==> config.mk <==
export PLATFORM = ihp-sg13g2
export DESIGN_NAME = bcd_counter_ctrl
export DESIGN_NICKNAME = d
export VERILOG_FILES = /design/src/rtl/bcd_counter_ctrl.sv
export SDC_FILE = /design/constraint.sdc
export NUM_CORES = 1
export LEC_CHECK = 0
export BUFFER_PORTS_ARGS = -buffer_cell sg13g2_buf_2
export CAP_MARGIN = 20
export CORE_UTILIZATION = 60
export CTS_CLUSTER_DIAMETER = 200
export DETAILED_ROUTE_END_ITERATION = 10
export PLACE_DENSITY_LB_ADDON = 0.12
export SLEW_MARGIN = 0
export SYNTH_ARGS = -nofsm -noshare
export SYNTH_HDL_FRONTEND = slang
export SYNTH_SLANG_ARGS = --single-unit
==> constraint.sdc <==
create_clock -name clk -period 2.9 [get_ports clk]
set_input_delay 0.145 -clock clk [delete_from_list [all_inputs] [get_ports clk]]
set_output_delay 0.145 -clock clk [all_outputs]
set_load 0.02 [all_outputs]
==> src/rtl/bcd_counter_ctrl.sv <==
// Command-driven sequencer for an NDIG-digit BCD up/down counter.
// CLEAR/LOAD/STEP commands arrive over valid/ready; STEP advances the count by one per cycle.
module bcd_digit (
  input  logic [3:0] d,
  input  logic       cin,
  input  logic       down,
  output logic [3:0] y,
  output logic       cout
);
  always_comb begin
    y    = d;
    cout = 1'b0;
    if (cin) begin
      if (!down) begin
        if (d == 4'd9) begin
          y    = 4'd0;
          cout = 1'b1;
        end else begin
          y = d + 4'd1;
        end
      end else begin
        if (d == 4'd0) begin
          y    = 4'd9;
          cout = 1'b1;
        end else begin
          y = d - 4'd1;
        end
      end
    end
  end
endmodule

module bcd_counter_ctrl #(
  parameter int NDIG  = 2,
  parameter int STEPW = 8
) (
  input  logic              clk,
  input  logic              reset,
  input  logic              cmd_valid,
  output logic              cmd_ready,
  input  logic [1:0]        cmd_op,
  input  logic [4*NDIG-1:0] cmd_arg,
  input  logic              abort,
  output logic [4*NDIG-1:0] q,
  output logic              busy,
  output logic              done,
  output logic              err,
  output logic              wrap,
  output logic              ovf
);
  typedef enum logic [1:0] {IDLE, RUN, DONE} state_t;

  localparam logic [1:0] OP_CLEAR = 2'b00;
  localparam logic [1:0] OP_LOAD  = 2'b01;

  state_t            state, state_nxt;
  logic [STEPW-1:0]  remaining;
  logic              dir;
  logic              err_r;
  logic [4*NDIG-1:0] q_step;
  logic [NDIG:0]     carry;
  logic [NDIG-1:0]   dig_ok;
  logic              accept;

  // carry[0] forced high: the chain always steps by one; carry out of the top digit is the wrap
  assign carry[0] = 1'b1;

  generate
    for (genvar g = 0; g < NDIG; g++) begin : g_dig
      bcd_digit u_dig (
        .d    (q[4*g +: 4]),
        .cin  (carry[g]),
        .down (dir),
        .y    (q_step[4*g +: 4]),
        .cout (carry[g+1])
      );
      assign dig_ok[g] = (cmd_arg[4*g +: 4] <= 4'd9);
    end
  endgenerate

  assign accept    = cmd_valid && (state == IDLE);
  assign cmd_ready = (state == IDLE);
  assign busy      = (state == RUN);
  assign done      = (state == DONE);
  assign err       = (state == DONE) && err_r;

  always_comb begin
    state_nxt = state;
    case (state)
      IDLE: begin
        if (accept) begin
          if (cmd_op[1] && (cmd_arg[STEPW-1:0] != '0)) state_nxt = RUN;
          else                                         state_nxt = DONE;
        end
      end
      RUN: begin
        if (abort || (remaining == STEPW'(1))) state_nxt = DONE;
      end
      DONE:    state_nxt = IDLE;
      default: state_nxt = IDLE;
    endcase
  end

  always_ff @(posedge clk or posedge reset) begin
    if (reset) begin
      state     <= IDLE;
      q         <= '0;
      remaining <= '0;
      dir       <= 1'b0;
      err_r     <= 1'b0;
      wrap      <= 1'b0;
      ovf       <= 1'b0;
    end else begin
      state <= state_nxt;
      wrap  <= 1'b0;
      case (state)
        IDLE: begin
          if (accept) begin
            err_r <= 1'b0;
            case (cmd_op)
              OP_CLEAR: begin
                q   <= '0;
                ovf <= 1'b0;
              end
              OP_LOAD: begin
                if (&dig_ok) q     <= cmd_arg;
                else         err_r <= 1'b1;
              end
              default: begin
                remaining <= cmd_arg[STEPW-1:0];
                dir       <= cmd_op[0];
              end
            endcase
          end
        end
        RUN: begin
          if (!abort) begin
            q         <= q_step;
            remaining <= remaining - STEPW'(1);
            wrap      <= carry[NDIG];
            if (carry[NDIG]) ovf <= 1'b1;
          end
        end
        default: ;
      endcase
    end
  end
endmodule

---- Word-level counts from Yosys, hierarchy flattened ----
Cells that the tools add are included.
word-level totals
  register bits after elaboration ......... 22
  bits in read-only memories .............. 0
  RAM bits ................................ 0
  latch bits .............................. 0
  memories kept ........................... 0
operators by class
  magnitude comparators ................... 2
  divide/modulo/power cells ............... 0
  multipliers ............................. 0
  bitwise gates (word level) .............. 1
  reduce and logical (&&, ||, !) cells .... 19
  shifts and indexed selects .............. 0
  mux-type cells .......................... 36
  $add $sub $neg .......................... 5
  equal/unequal tests ..................... 15
operators by type and width
  operator                                                                 count
  8-bit two-way mux                                                        6
  8-bit one-hot mux with 2 select lines                                    3
  4-bit two-way mux                                                        7
  1-bit two-way mux                                                        15
  2-bit by 1-bit inequality test with 1-bit output, second input constant  5
  5-bit AND reduction                                                      2
  4-bit by 1-bit adder with 4-bit output, second input constant            2
  4-bit == test, second input constant                                     2
  8-bit by 1-bit == test with 1-bit output, second input constant          1
  4-bit <= comparator, second input constant                               2
  4-bit logical NOT                                                        2
  8-bit nonzero test                                                       1
  4-bit by 1-bit subtractor with 4-bit output, second input constant       2
  8-bit by 1-bit subtractor with 8-bit output, second input constant       1
  2-bit two-way mux                                                        3
  2-bit AND reduction                                                      3
  6-bit AND reduction                                                      1
  2-bit by 1-bit == test with 1-bit output, second input constant          2
  2-bit logical NOT                                                        2
  2-bit inequality test, second input constant                             2
  2-bit one-hot mux with 2 select lines                                    1
  4-bit AND reduction                                                      1
  1-bit logical AND                                                        3
  3-bit by 1-bit inequality test with 1-bit output, second input constant  1
  8 further kinds                                                          8

---- Depth between registers and ports, before layout ----
Gate-level depths: netlist of the first run.
  word-level depth ........................ 7
  depth in mapped cells ................... 7
  gate-level depth less buffers ........... 6

---- Modules after synthesis ----
A second synthesis of the first run with hierarchy kept.
second synthesis, totals
  cells, all modules ...................... 210
  area total of the unflattened synthesis .. 2995.2 µm²
by module, submodules not included
  module            cells each  area an instance (µm²)  times used  sequential area each (µm²)
  bcd_counter_ctrl  146         2295.0                  1           1077.8
  bcd_digit         32          350.1                   2           0.0

---- Worst setup path after synthesis of the first run ----
OpenSTA, ideal clock, no wires.
  path kind ............................... flip-flop to flip-flop
  from .................................... register q[3]
  to ...................................... register q[6]
  data required time ...................... 2.777 ns
  setup slack ............................. 1.828 ns
  setup time .............................. 0.123 ns
  buffers on the path ..................... 1
  data arrival time ....................... 0.949 ns
  cell stages (with the launch flop) ...... 7
  period minus slack after synthesis ...... 1.072 ns
  path through ............................ dfrbpq_1 buf_8 nand2b_1 o21ai_1 a21oi_2 nor3_2 mux2_1
between the ends
  cells in the longest elaborated chain, start to end .. 5
  elaborated cells between the ends (all ways) .. 7
  classes of those cells .................. eq/ne: 2; mux: 3; reduce/logical: 2
RTL lines
  item                                                                 line    RTL
  from (decl)                                                          44      output logic [4*NDIG-1:0] q,
  from (signal assigned)                                               126     if (&dig_ok) q <= cmd_arg;
  from (signal assigned)                                               138     q <= q_step;
  4-bit == test or 4-bit logical NOT (tied branches)                   15, 22
  1-bit two-way mux (on tied branches)                                 15, 22
  1-bit two-way mux *                                                  14      if (!down) begin
  2-bit by 1-bit inequality test with 1-bit output (no source line) *  --
  6-bit AND reduction (no source line) *                               --
Mark *: on every way between the ends. The rest lies on a longest branch, timed or not.
A chain may end at the register's enable or synchronous reset.

---- Worst setup path after layout of the first run ----
  from .................................... register state[0]
  to ...................................... output busy
between the ends
  cells in the longest elaborated chain, start to end .. 1
RTL lines
  item                                      line  RTL
  from (decl)                               56    state_t state, state_nxt;
  from (signal assigned)                    114   state <= state_nxt;
  2-bit by 1-bit == test with 1-bit output  83    assign busy = (state == RUN);
  to (decl)                                 45    output logic busy,
Every way passes these cells.

==> reports/summary.txt, run 1 <==
Metal4 WL: 406 um
Final worst path period share: 47.1%
HPWL after DPL: 4650 um
Highest routing layer actually used: Metal4
DP Cell Count: 231
Pwr Density: 451 mW/mm^2
Worst vdd ir: 2.48 mV
Worst path cell trace: nand2b_1 > inv_4 > buf_1 > buf_1 > buf_2
Yosys cell types: 33
Sink Count: 22
Hold Fails Final Rpt: 0
CTS tree: done
Status: finished, final reports clean
Yosys top cell by area: dfrbpq_1
Tightest Pin Transition: 0.454 ns
Critical path capture point type: primary output
Post-CTS setup buffers: 0
Most numerous cell in the Yosys netlist: o21ai_1
Die area: 0.0109 sq mm
Final instance area: 0.00318 sq mm
Gate Count Post-Synth: 199
Number of global-route vias before repair: 1,585
Residual DRC count: 0
Worst hold path class: in2reg
Initial DRC count: 117
Warning count from the yosys run: 1
Top cells by area, synth: dfrbpq_1 37%, o21ai_1 7.9%, mux2_1 5.7%
Layout cell share with drive strength beyond 1: 16.4%
Simple-gate share of the synthesized area: 25.4%
Mapped cell area: 0.00288 sq mm
Largest family of logic cells by synthesized area: simple AND/OR/NAND/NOR gates
Vias per cell: 6.60
CORE AREA: 0.00441 sq mm
Initial antenna violation count: 0
GP Congestion: 0.472
First-pass GRT wire length: 9620 um
Clock period minus worst slack: 1.36 ns
Clock Latency Late Sink: 0.20 ns
Mux contribution to synthesized area: 5.66%
Startpoint Class: flop
WP data required: 2.76 ns
Htree depth: 2
DIE HEIGHT: 104 um
Avg Cell Area, Syn: 14.5 sq um
Synthesized Nets: 213
Max cap viols: 0
CP Class: reg2out
Worst-path clk slew: 0.07 ns
Worst EP arrival: 1.22 ns
Slew headroom: 81.9%
Setup TNS Final: 0 ns
CP max stage cell: dfrbpq_1
Metal3 routed WL: 2300 um
Final ANT Viol Nets: 0
FMAX: 733 MHz
CP max stage delay: 0.26 ns
Max-fanout violation count: 0
Number of diodes: 0
Hold-fix buffers, CTS: 0
Largest net degree at the start of global routing: 9
Number of port buffers: 27
Nets: 252
Gr usage total: 7.95%
Top cells by count, synth: 25 x o21ai_1, 22 x dfrbpq_1, 15 x inv_1
Std-Cell Rows: 17
Top-area cell type share of the netlist area: 37.4%
TritonRoute pass-1 iters: 4
Flop2flop setup slack: 1.58 ns
Worst Skew: 0.00775 ns
Register area share after synthesis: 37.4%
Number of synthesized register bits: 22
Final count of negative-setup-slack endpoints: 0
RSZ-0062 raised after global routing: no
Root Buffer: buf_2
IO Pins: 28
DIE WIDTH: 104 um
Initial cell density of the core: 65.4%
DR vias: 1,570
Crit path max fanout: 8
Post-synthesis xor/xnor area fraction: 2.52%
Top_reg_cell synth: dfrbpq_1
Cell Area, Placed: 0.00312 sq mm
Tap Count: 0
CTS Buffer Depth: 2
TritonCTS buffer count: 5
Layout area overhead: 10.3%
Final WL: 5860 um
Leakage: 91.1 nW
Cell mode on critical path: buf_1
Routed Metal2 length: 3160 um
Wire length per cell: 24.6 um
Slew Limit Fails: 0
Finished Layout Cells: 238
Grt total ovfl: 0
Post-CTS resize count: 0
Compound-gate portion of the synthesized area: 21.4%
[placed cells by master (no fill, tap or decap), types with 3 or more instances in the layout]
master,n
xnor2_1,4
nor2b_1,8
and2_1,7
nand2_1,11
dfrbpq_1,22
mux2_1,9
a21o_1,7
a21oi_1,10
nand3b_1,6
or4_1,3
inv_1,17
a22oi_1,10
a221oi_1,5
buf_2,32
nand2b_1,9
o21ai_1,25
nor3_1,5
nor2_1,9
nand3_1,5
nor4_1,6
buf_1,16
[through the flow]
stage | hold slack, ns | setup WS, ns | total power, mW | utilization (%)
finish | 0.140 | 1.54 | 1.43 | 72.1
global placement | 0.293 | 1.66 | 1.30 | 70.8
CTS | 0.130 | 1.54 | 1.43 | 72.1
floorplan | 0.250 | 1.83 | 1.17 | -
detailed placement | 0.306 | 1.61 | 1.33 | 70.8
global route | 0.127 | 1.42 | 1.54 | 72.1
[registers in the layout (all words and copies together) (netlist names)]
register and cells:
err_r 1, q 8, state 2, wrap 1, remaining 8, ovf 1
dir 1
[power by group]
part	switching (mW)	total, mW	internal, mW
sequential	0.0952	0.677	0.582
combinational	0.370	0.651	0.281
clock	0.0691	0.106	0.0367
[layout make-up]
class | count | area (sq um)
fillers | 225 | 1230
clock inverters | 2 | 10.9
flip-flops and latches | 22 | 1080
inverters | 17 | 99.8
clock buffers | 5 | 45.4
multi-input cells | 149 | 1590
repair buffers | 43 | 361
[kinds of logic after synthesis]
logic type,count (synthesis)
buffers and inverters,28
flip-flops,22
multiplexers,9
AO/OA/AOI/OAI,59
XOR/XNOR,5
AND/OR/NAND/NOR,76
[layer usage]
layer | vias to the layer above | track usage, %
Metal4 | 0 | 0.403
Metal5 | - | 0
Metal1 | 808 | -
Metal2 | 689 | 22.1
Metal3 | 73 | 10.8
[critical path, delay by kind of cell, from the launching register on]
family / cells / cell delay, ns
buffers and inverters: 4 / 0.54
and+or+nand+nor: 1 / 0.22
DFF: 1 / 0.26
[final timing paths]
kind | from | to | cells past startpoint
max | state[0] | busy | 5
max in group asynchronous | reset | q[0] | 3
min reg2reg | ovf | ovf | 2
max reg2reg | state[0] | remaining[1] | 7
min | cmd_valid | state[0] | 3
min in group asynchronous | reset | remaining[7] | 2
No activity file was read; power rests on OpenSTA's default activity.
==> inputs of run 2 (changes only) <==
--- a/config.mk
+++ b/config.mk
@@ -7,7 +7,7 @@
 export LEC_CHECK = 0
 export BUFFER_PORTS_ARGS = -buffer_cell sg13g2_buf_2
 export CAP_MARGIN = 20
-export CORE_UTILIZATION = 60
+export CORE_UTILIZATION = 52
 export CTS_CLUSTER_DIAMETER = 200
 export DETAILED_ROUTE_END_ITERATION = 10
 export PLACE_DENSITY_LB_ADDON = 0.12
==> constraint.sdc (replaced) <==
create_clock -name clk -period 1.2 [get_ports clk]
set_input_delay 0.06 -clock clk [delete_from_list [all_inputs] [get_ports clk]]
set_output_delay 0.06 -clock clk [all_outputs]
set_load 0.02 [all_outputs]
==> run 2 against run 1 <==
Effect of this change: cell area grew 2.3%; power up 150%; clock skew decreased by 0.0013 ns; global-route usage shrank 0.81 points; register-to-register slack lost 1.5 ns; first-iteration DRC count is 44% higher; die area grew 10%; critical path type is now reg2reg.
==> reports/summary.txt, run 2 (synthesized netlist as in run 1, its figures left out) <==
Status: finished, final reports clean
R2r worst-path depth: 4
Hold_sp: cmd_valid
Crit Reg-Reg Startpoint: state[0]
RSZ-0062 raised after global routing: no
Sink Count: 22
Final count of negative-setup-slack endpoints: 0
Tightest Pin Transition: 0.236 ns
Number of diodes: 0
Slew Limit Fails: 0
Die area: 0.0120 sq mm
Leakage: 144 nW
Critical Path Start: state[0]
Number of port buffers: 27
Post-CTS resize count: 0
CORE AREA: 0.00531 sq mm
Commonest non-fill, non-tap cell in the layout: buf_2
Final ANT Viol Nets: 0
DR vias: 1,578
Hold worst-path end: state[0]
CTS Buffer Depth: 2
Worst hold path class: in2reg
Worst EP arrival: 1.16 ns
Worst vdd ir: 6.86 mV
Top delay family on crit path: simple AND/OR/NAND/NOR gates
Clock period minus worst slack: 1.08 ns
Gr usage total: 7.13%
Setup TNS Final: 0 ns
Power Total: 3.57 mW
FMAX: 924 MHz
Metal4 WL: 456 um
Slew headroom: 90.6%
Std-Cell Rows: 19
Root Buffer: buf_4
Grt total ovfl: 0
R2r endpoint: q[7]
Max-fanout violation count: 0
Layout area overhead: 12.8%
Final WL: 5790 um
Flop2flop setup slack: 0.12 ns
Post-CTS setup buffers: 0
Max cap viols: 0
IO Pins: 28
First-pass GRT wire length: 9590 um
Initial antenna violation count: 0
TritonRoute pass-1 iters: 4
Crit path max fanout: 7
Clock Latency Late Sink: 0.19 ns
Initial DRC count: 169
CP max stage delay: 0.23 ns
Biggest regs: q (8), remaining (8), state (2)
DP Cell Count: 236
Finished Layout Cells: 243
CTS tree: done
Worst Skew: 0.00643 ns
Wire length per cell: 23.8 um
GP Congestion: 0.516
Metal3 routed WL: 2220 um
Layout cell share with drive strength beyond 1: 18.1%
Htree depth: 2
HPWL after DPL: 4780 um
Routed Metal2 length: 3110 um
Commonest cells after routing, fill and taps aside: 32 x buf_2, 25 x o21ai_1, 22 x dfrbpq_1
Worst hold stages: 3
CP Class: reg2reg
Pwr Density: 1100 mW/mm^2
DIE HEIGHT: 109 um
Largest net degree at the start of global routing: 9
Crit path buffers/inverters: 0
Vias per cell: 6.49
Startpoint Class: flop
Final instance area: 0.00325 sq mm
Initial cell density of the core: 54.3%
WP data required: 1.28 ns
Nets: 257
Worst path cell trace: or3_1 > a21o_1 > nor3_2 > mux2_1
Final worst path period share: 90.2%
DIE WIDTH: 109 um
Hold Fails Final Rpt: 0
TritonCTS buffer count: 5
Worst-path clk slew: 0.05 ns
Residual DRC count: 0
Cell Area, Placed: 0.00317 sq mm
Tap Count: 0
Hold-fix buffers, CTS: 0
CP max stage cell: dfrbpq_1
Critical path capture point type: flop
Number of global-route vias before repair: 1,578
run 2: through the flow:
stage,hold slack (ns),worst slack [ns],utilization (%)
after floorplan,0.165,0.128,-
after global placement,0.267,0.143,59.7
after detailed placement,0.271,0.127,59.7
after CTS,0.0596,0.111,61.2
after global routing,0.0610,0.00497,61.3
final,0.0694,0.118,61.3
run 2: final cells by class:
type	instances	area, sq um
Sequential cell	22	1080
Timing Repair Buffer	48	406
Inverter	17	99.8
Fill cell	290	2060
Multi-Input combinational cell	149	1590
Clock buffer	5	72.6
Clock inverter	2	10.9
run 2: worst max-delay path by stage:
stage	end	slack, ns	cells past startpoint
4_1_cts	q[1]	0.11	6
3_3_place_gp	q[0]	0.14	7
5_1_grt	q[1]	0.005	6
3_5_place_dp	q[0]	0.13	5
6_report	q[7]	0.12	4
2_1_floorplan	q[6]	0.13	6
run 2: tightest hold or removal path, stage by stage:
cell and delay, ns:
buf_2 0.08, inv_2 0.04, a21oi_1 0.06
run 2: power by group:
group	switching [mW]	internal (mW)	total (mW)
clock network	0.159	0.158	0.318
registers	0.226	1.41	1.64
logic	0.909	0.707	1.62
run 2: layer usage:
| layer | share of wire (%) | track usage [%] |
|---|---|---|
| Metal2 | 54 | 20.0 |
| Metal4 | 7.9 | 0.242 |
| Metal3 | 38 | 9.77 |
| Metal5 | 0 | 0 |
==> inputs of run 3 (changes only) <==
--- a/config.mk
+++ b/config.mk
@@ -5,13 +5,13 @@
 export SDC_FILE = /design/constraint.sdc
 export NUM_CORES = 1
 export LEC_CHECK = 0
+export ABC_AREA = 1
 export BUFFER_PORTS_ARGS = -buffer_cell sg13g2_buf_2
 export CAP_MARGIN = 20
-export CORE_UTILIZATION = 52
-export CTS_CLUSTER_DIAMETER = 200
+export CORE_UTILIZATION = 51
+export CTS_CLUSTER_DIAMETER = 80
 export DETAILED_ROUTE_END_ITERATION = 10
 export PLACE_DENSITY_LB_ADDON = 0.12
-export SLEW_MARGIN = 0
 export SYNTH_ARGS = -nofsm -noshare
 export SYNTH_HDL_FRONTEND = slang
 export SYNTH_SLANG_ARGS = --single-unit
==> run 3 against run 2 <==
Effect of this change: sequential power about the same; routed wire length down 10%; non-clock buffer count down 7.
==> reports/summary.txt, run 3 <==
Status: finished, final reports clean
Top cells by count, synth: 62 x nand2_1, 36 x nor2_1, 23 x o21ai_1
TritonCTS buffer count: 5
Number of port buffers: 27
Wire length per cell: 19.1 um
FMAX: 928 MHz
Metal4 WL: 144 um
WP data required: 1.28 ns
Worst Setup EP: q[6]
Routed Metal2 length: 2920 um
DP Cell Count: 264
Critical Path Start: state[0]
Fill count: 320
Post-CTS resize count: 0
Yosys top cell by area: dfrbpq_1
Top cells by area, synth: dfrbpq_1 39%, nand2_1 16%, nor2_1 9.5%
Tightest Pin Transition: 0.234 ns
Biggest regs: q (8), remaining (8), state (2)
Commonest cells after routing, fill and taps aside: 62 x nand2_1, 36 x nor2_1, 27 x buf_2
Top-area cell type share of the netlist area: 39.3%
Final worst path period share: 89.8%
R2r worst-path depth: 10
Largest net degree at the start of global routing: 9
Number of diodes: 0
Worst vdd ir: 10.4 mV
Logic pwr share: 44.1%
Initial DRC count: 93
Hold-fix buffers, CTS: 0
Commonest non-fill, non-tap cell in the layout: nand2_1
Initial cell density of the core: 52.3%
CORE AREA: 0.00524 sq mm
Sink Count: 22
Clock Latency Late Sink: 0.19 ns
Die area: 0.0117 sq mm
Worst Skew: 0.00471 ns
TritonRoute pass-1 iters: 4
Metal3 routed WL: 2110 um
Setup TNS Final: 0 ns
Worst-path clk slew: 0.05 ns
Final WL: 5180 um
DIE WIDTH: 108 um
Startpoint Class: flop
Root Buffer: buf_4
Final ANT Viol Nets: 0
CTS tree: done
GP Congestion: 0.479
Final Worst Setup Slack: 0.123 ns
DIE HEIGHT: 108 um
Flop2flop setup slack: 0.12 ns
Std-Cell Rows: 19
RSZ-0062 raised after global routing: no
Top_reg_cell synth: dfrbpq_1
Slew headroom: 90.7%
HPWL after DPL: 4110 um
IO Pins: 28
First-pass GRT wire length: 8730 um
Most numerous cell in the Yosys netlist: nand2_1
CP Class: reg2reg
Flop pwr share: 46.6%
Pre-CTS setup slack: 0.132 ns
Tap Count: 0
Critical path capture point type: flop
Initial antenna violation count: 0
Psw: 1.31 mW
Yosys cell types: 22
P_int: 2.19 mW
Pwr Density: 1110 mW/mm^2
Final count of negative-setup-slack endpoints: 0
Synthesized Nets: 241
Clock power share: 9.4%
Number of global-route vias before repair: 1,477
Gate Count Post-Synth: 227
Warning count from the yosys run: 1
Gr usage total: 6.45%
Mapped cell area: 0.00274 sq mm
Worst EP arrival: 1.16 ns
Sw frac: 37.3%
Layout cell share with drive strength beyond 1: 16.9%
CTS Buffer Depth: 2
Crit Reg-Reg Startpoint: state[0]
Htree depth: 2
R2r endpoint: q[6]
Number of synthesized register bits: 22
Max-fanout violation count: 0
Grt total ovfl: 0
Final hold slack: 0.0823 ns
Worst hold path class: in2reg
DR vias: 1,500
Crit path max fanout: 6
Hold Fails Final Rpt: 0
Layout area overhead: 14.8%
Residual DRC count: 0
Nets: 286
Highest routing layer actually used: Metal5
Max cap viols: 0
Clock period minus worst slack: 1.08 ns
Finished Layout Cells: 272
Avg Cell Area, Syn: 12.1 sq um
Leakage: 139 nW
Register area share after synthesis: 39.3%
Slew Limit Fails: 0
Vias per cell: 5.51
[run 3: changes by cell type in the layout (fill, tap and decap cells not counted), moves of 4 or more]
cell	delta
nor4_1	-4
a21oi_1	+4
a221oi_1	-5
nand2_1	+51
nand3_1	+5
nor2_1	+27
buf_2	-5
a21o_1	-7
inv_1	+6
a22oi_1	-10
nand3b_1	-5
mux2_1	-9
and2_1	-6
[run 3: logic make-up after synthesis]
group / count (synthesis) / share of synthesized area, %
xor gates and xnor gates: 4 / 2.12
DFF: 22 / 39.3
buffers and inverters: 28 / 6.56
AOI/OAI and AO/OA: 37 / 12.3
and+or+nand+nor: 136 / 39.7
[run 3: area by class of cell]
| type | count | area (sq um) | share of cell area (%) |
|---|---|---|---|
| Clock buffer | 5 | 72.6 | 2.31 |
| Timing Repair Buffer | 41 | 347 | 11.0 |
| Inverter | 25 | 154 | 4.90 |
| Clock inverter | 2 | 10.9 | 0.346 |
| Sequential cell | 22 | 1080 | 34.3 |
| Multi-Input combinational cell | 177 | 1480 | 47.1 |
[run 3: critical path, stage by stage, from the launching register on]
cell and delay, ns:
dfrbpq_1 0.21, nor2_2 0.13, inv_4 0.05, nor2b_2 0.10
nor2_2 0.07, nor2_1 0.08, nand2_2 0.12, inv_4 0.06
nand2_2 0.07, nand2_1 0.05, nand2_1 0.05
[run 3: power by group through the flow]
stage	Sequential [mW]	Clock (mW)	Combinational [mW]
2_1_floorplan	1.67	0	1.04
4_1_cts	1.63	0.332	1.55
6_report	1.63	0.328	1.54
5_1_grt	1.67	0.355	1.76
3_5_place_dp	1.65	0	1.53
3_3_place_gp	1.64	0	1.53
[run 3: routing by layer]
metal   track usage (%)  vias up
Metal1                -      824
Metal4                0        2
Metal3             9.26       31
Metal2             17.7      643
Metal5                0        -
[run 3: per-stage QoR]
step           instance area, sq um  util [%]  power [mW]
2_1_floorplan                  2740         -        2.72
3_3_place_gp                   3050      58.3        3.17
3_5_place_dp                   3050      58.3        3.17
4_1_cts                        3140      59.9        3.51
5_1_grt                        3140      60.0        3.78
6_report                       3140      60.0        3.50
[run 3: worst min path at each step]
| stage | from | end | depth (start not counted) |
|---|---|---|---|
| 6_report | cmd_op[1] | dir | 3 |
| 5_1_grt | cmd_valid | state[0] | 3 |
| 2_1_floorplan | cmd_op[1] | dir | 2 |
| 4_1_cts | cmd_op[1] | dir | 3 |
| 3_5_place_dp | ovf | ovf | 2 |
| 3_3_place_gp | cmd_valid | state[0] | 3 |
[run 3: repair_timing]
item | 4_1_cts | 5_1_grt
endpoints found under the hold margin | 0 | 0
setup buffers | 0 | 1
endpoints found under the setup margin | 0 | 1
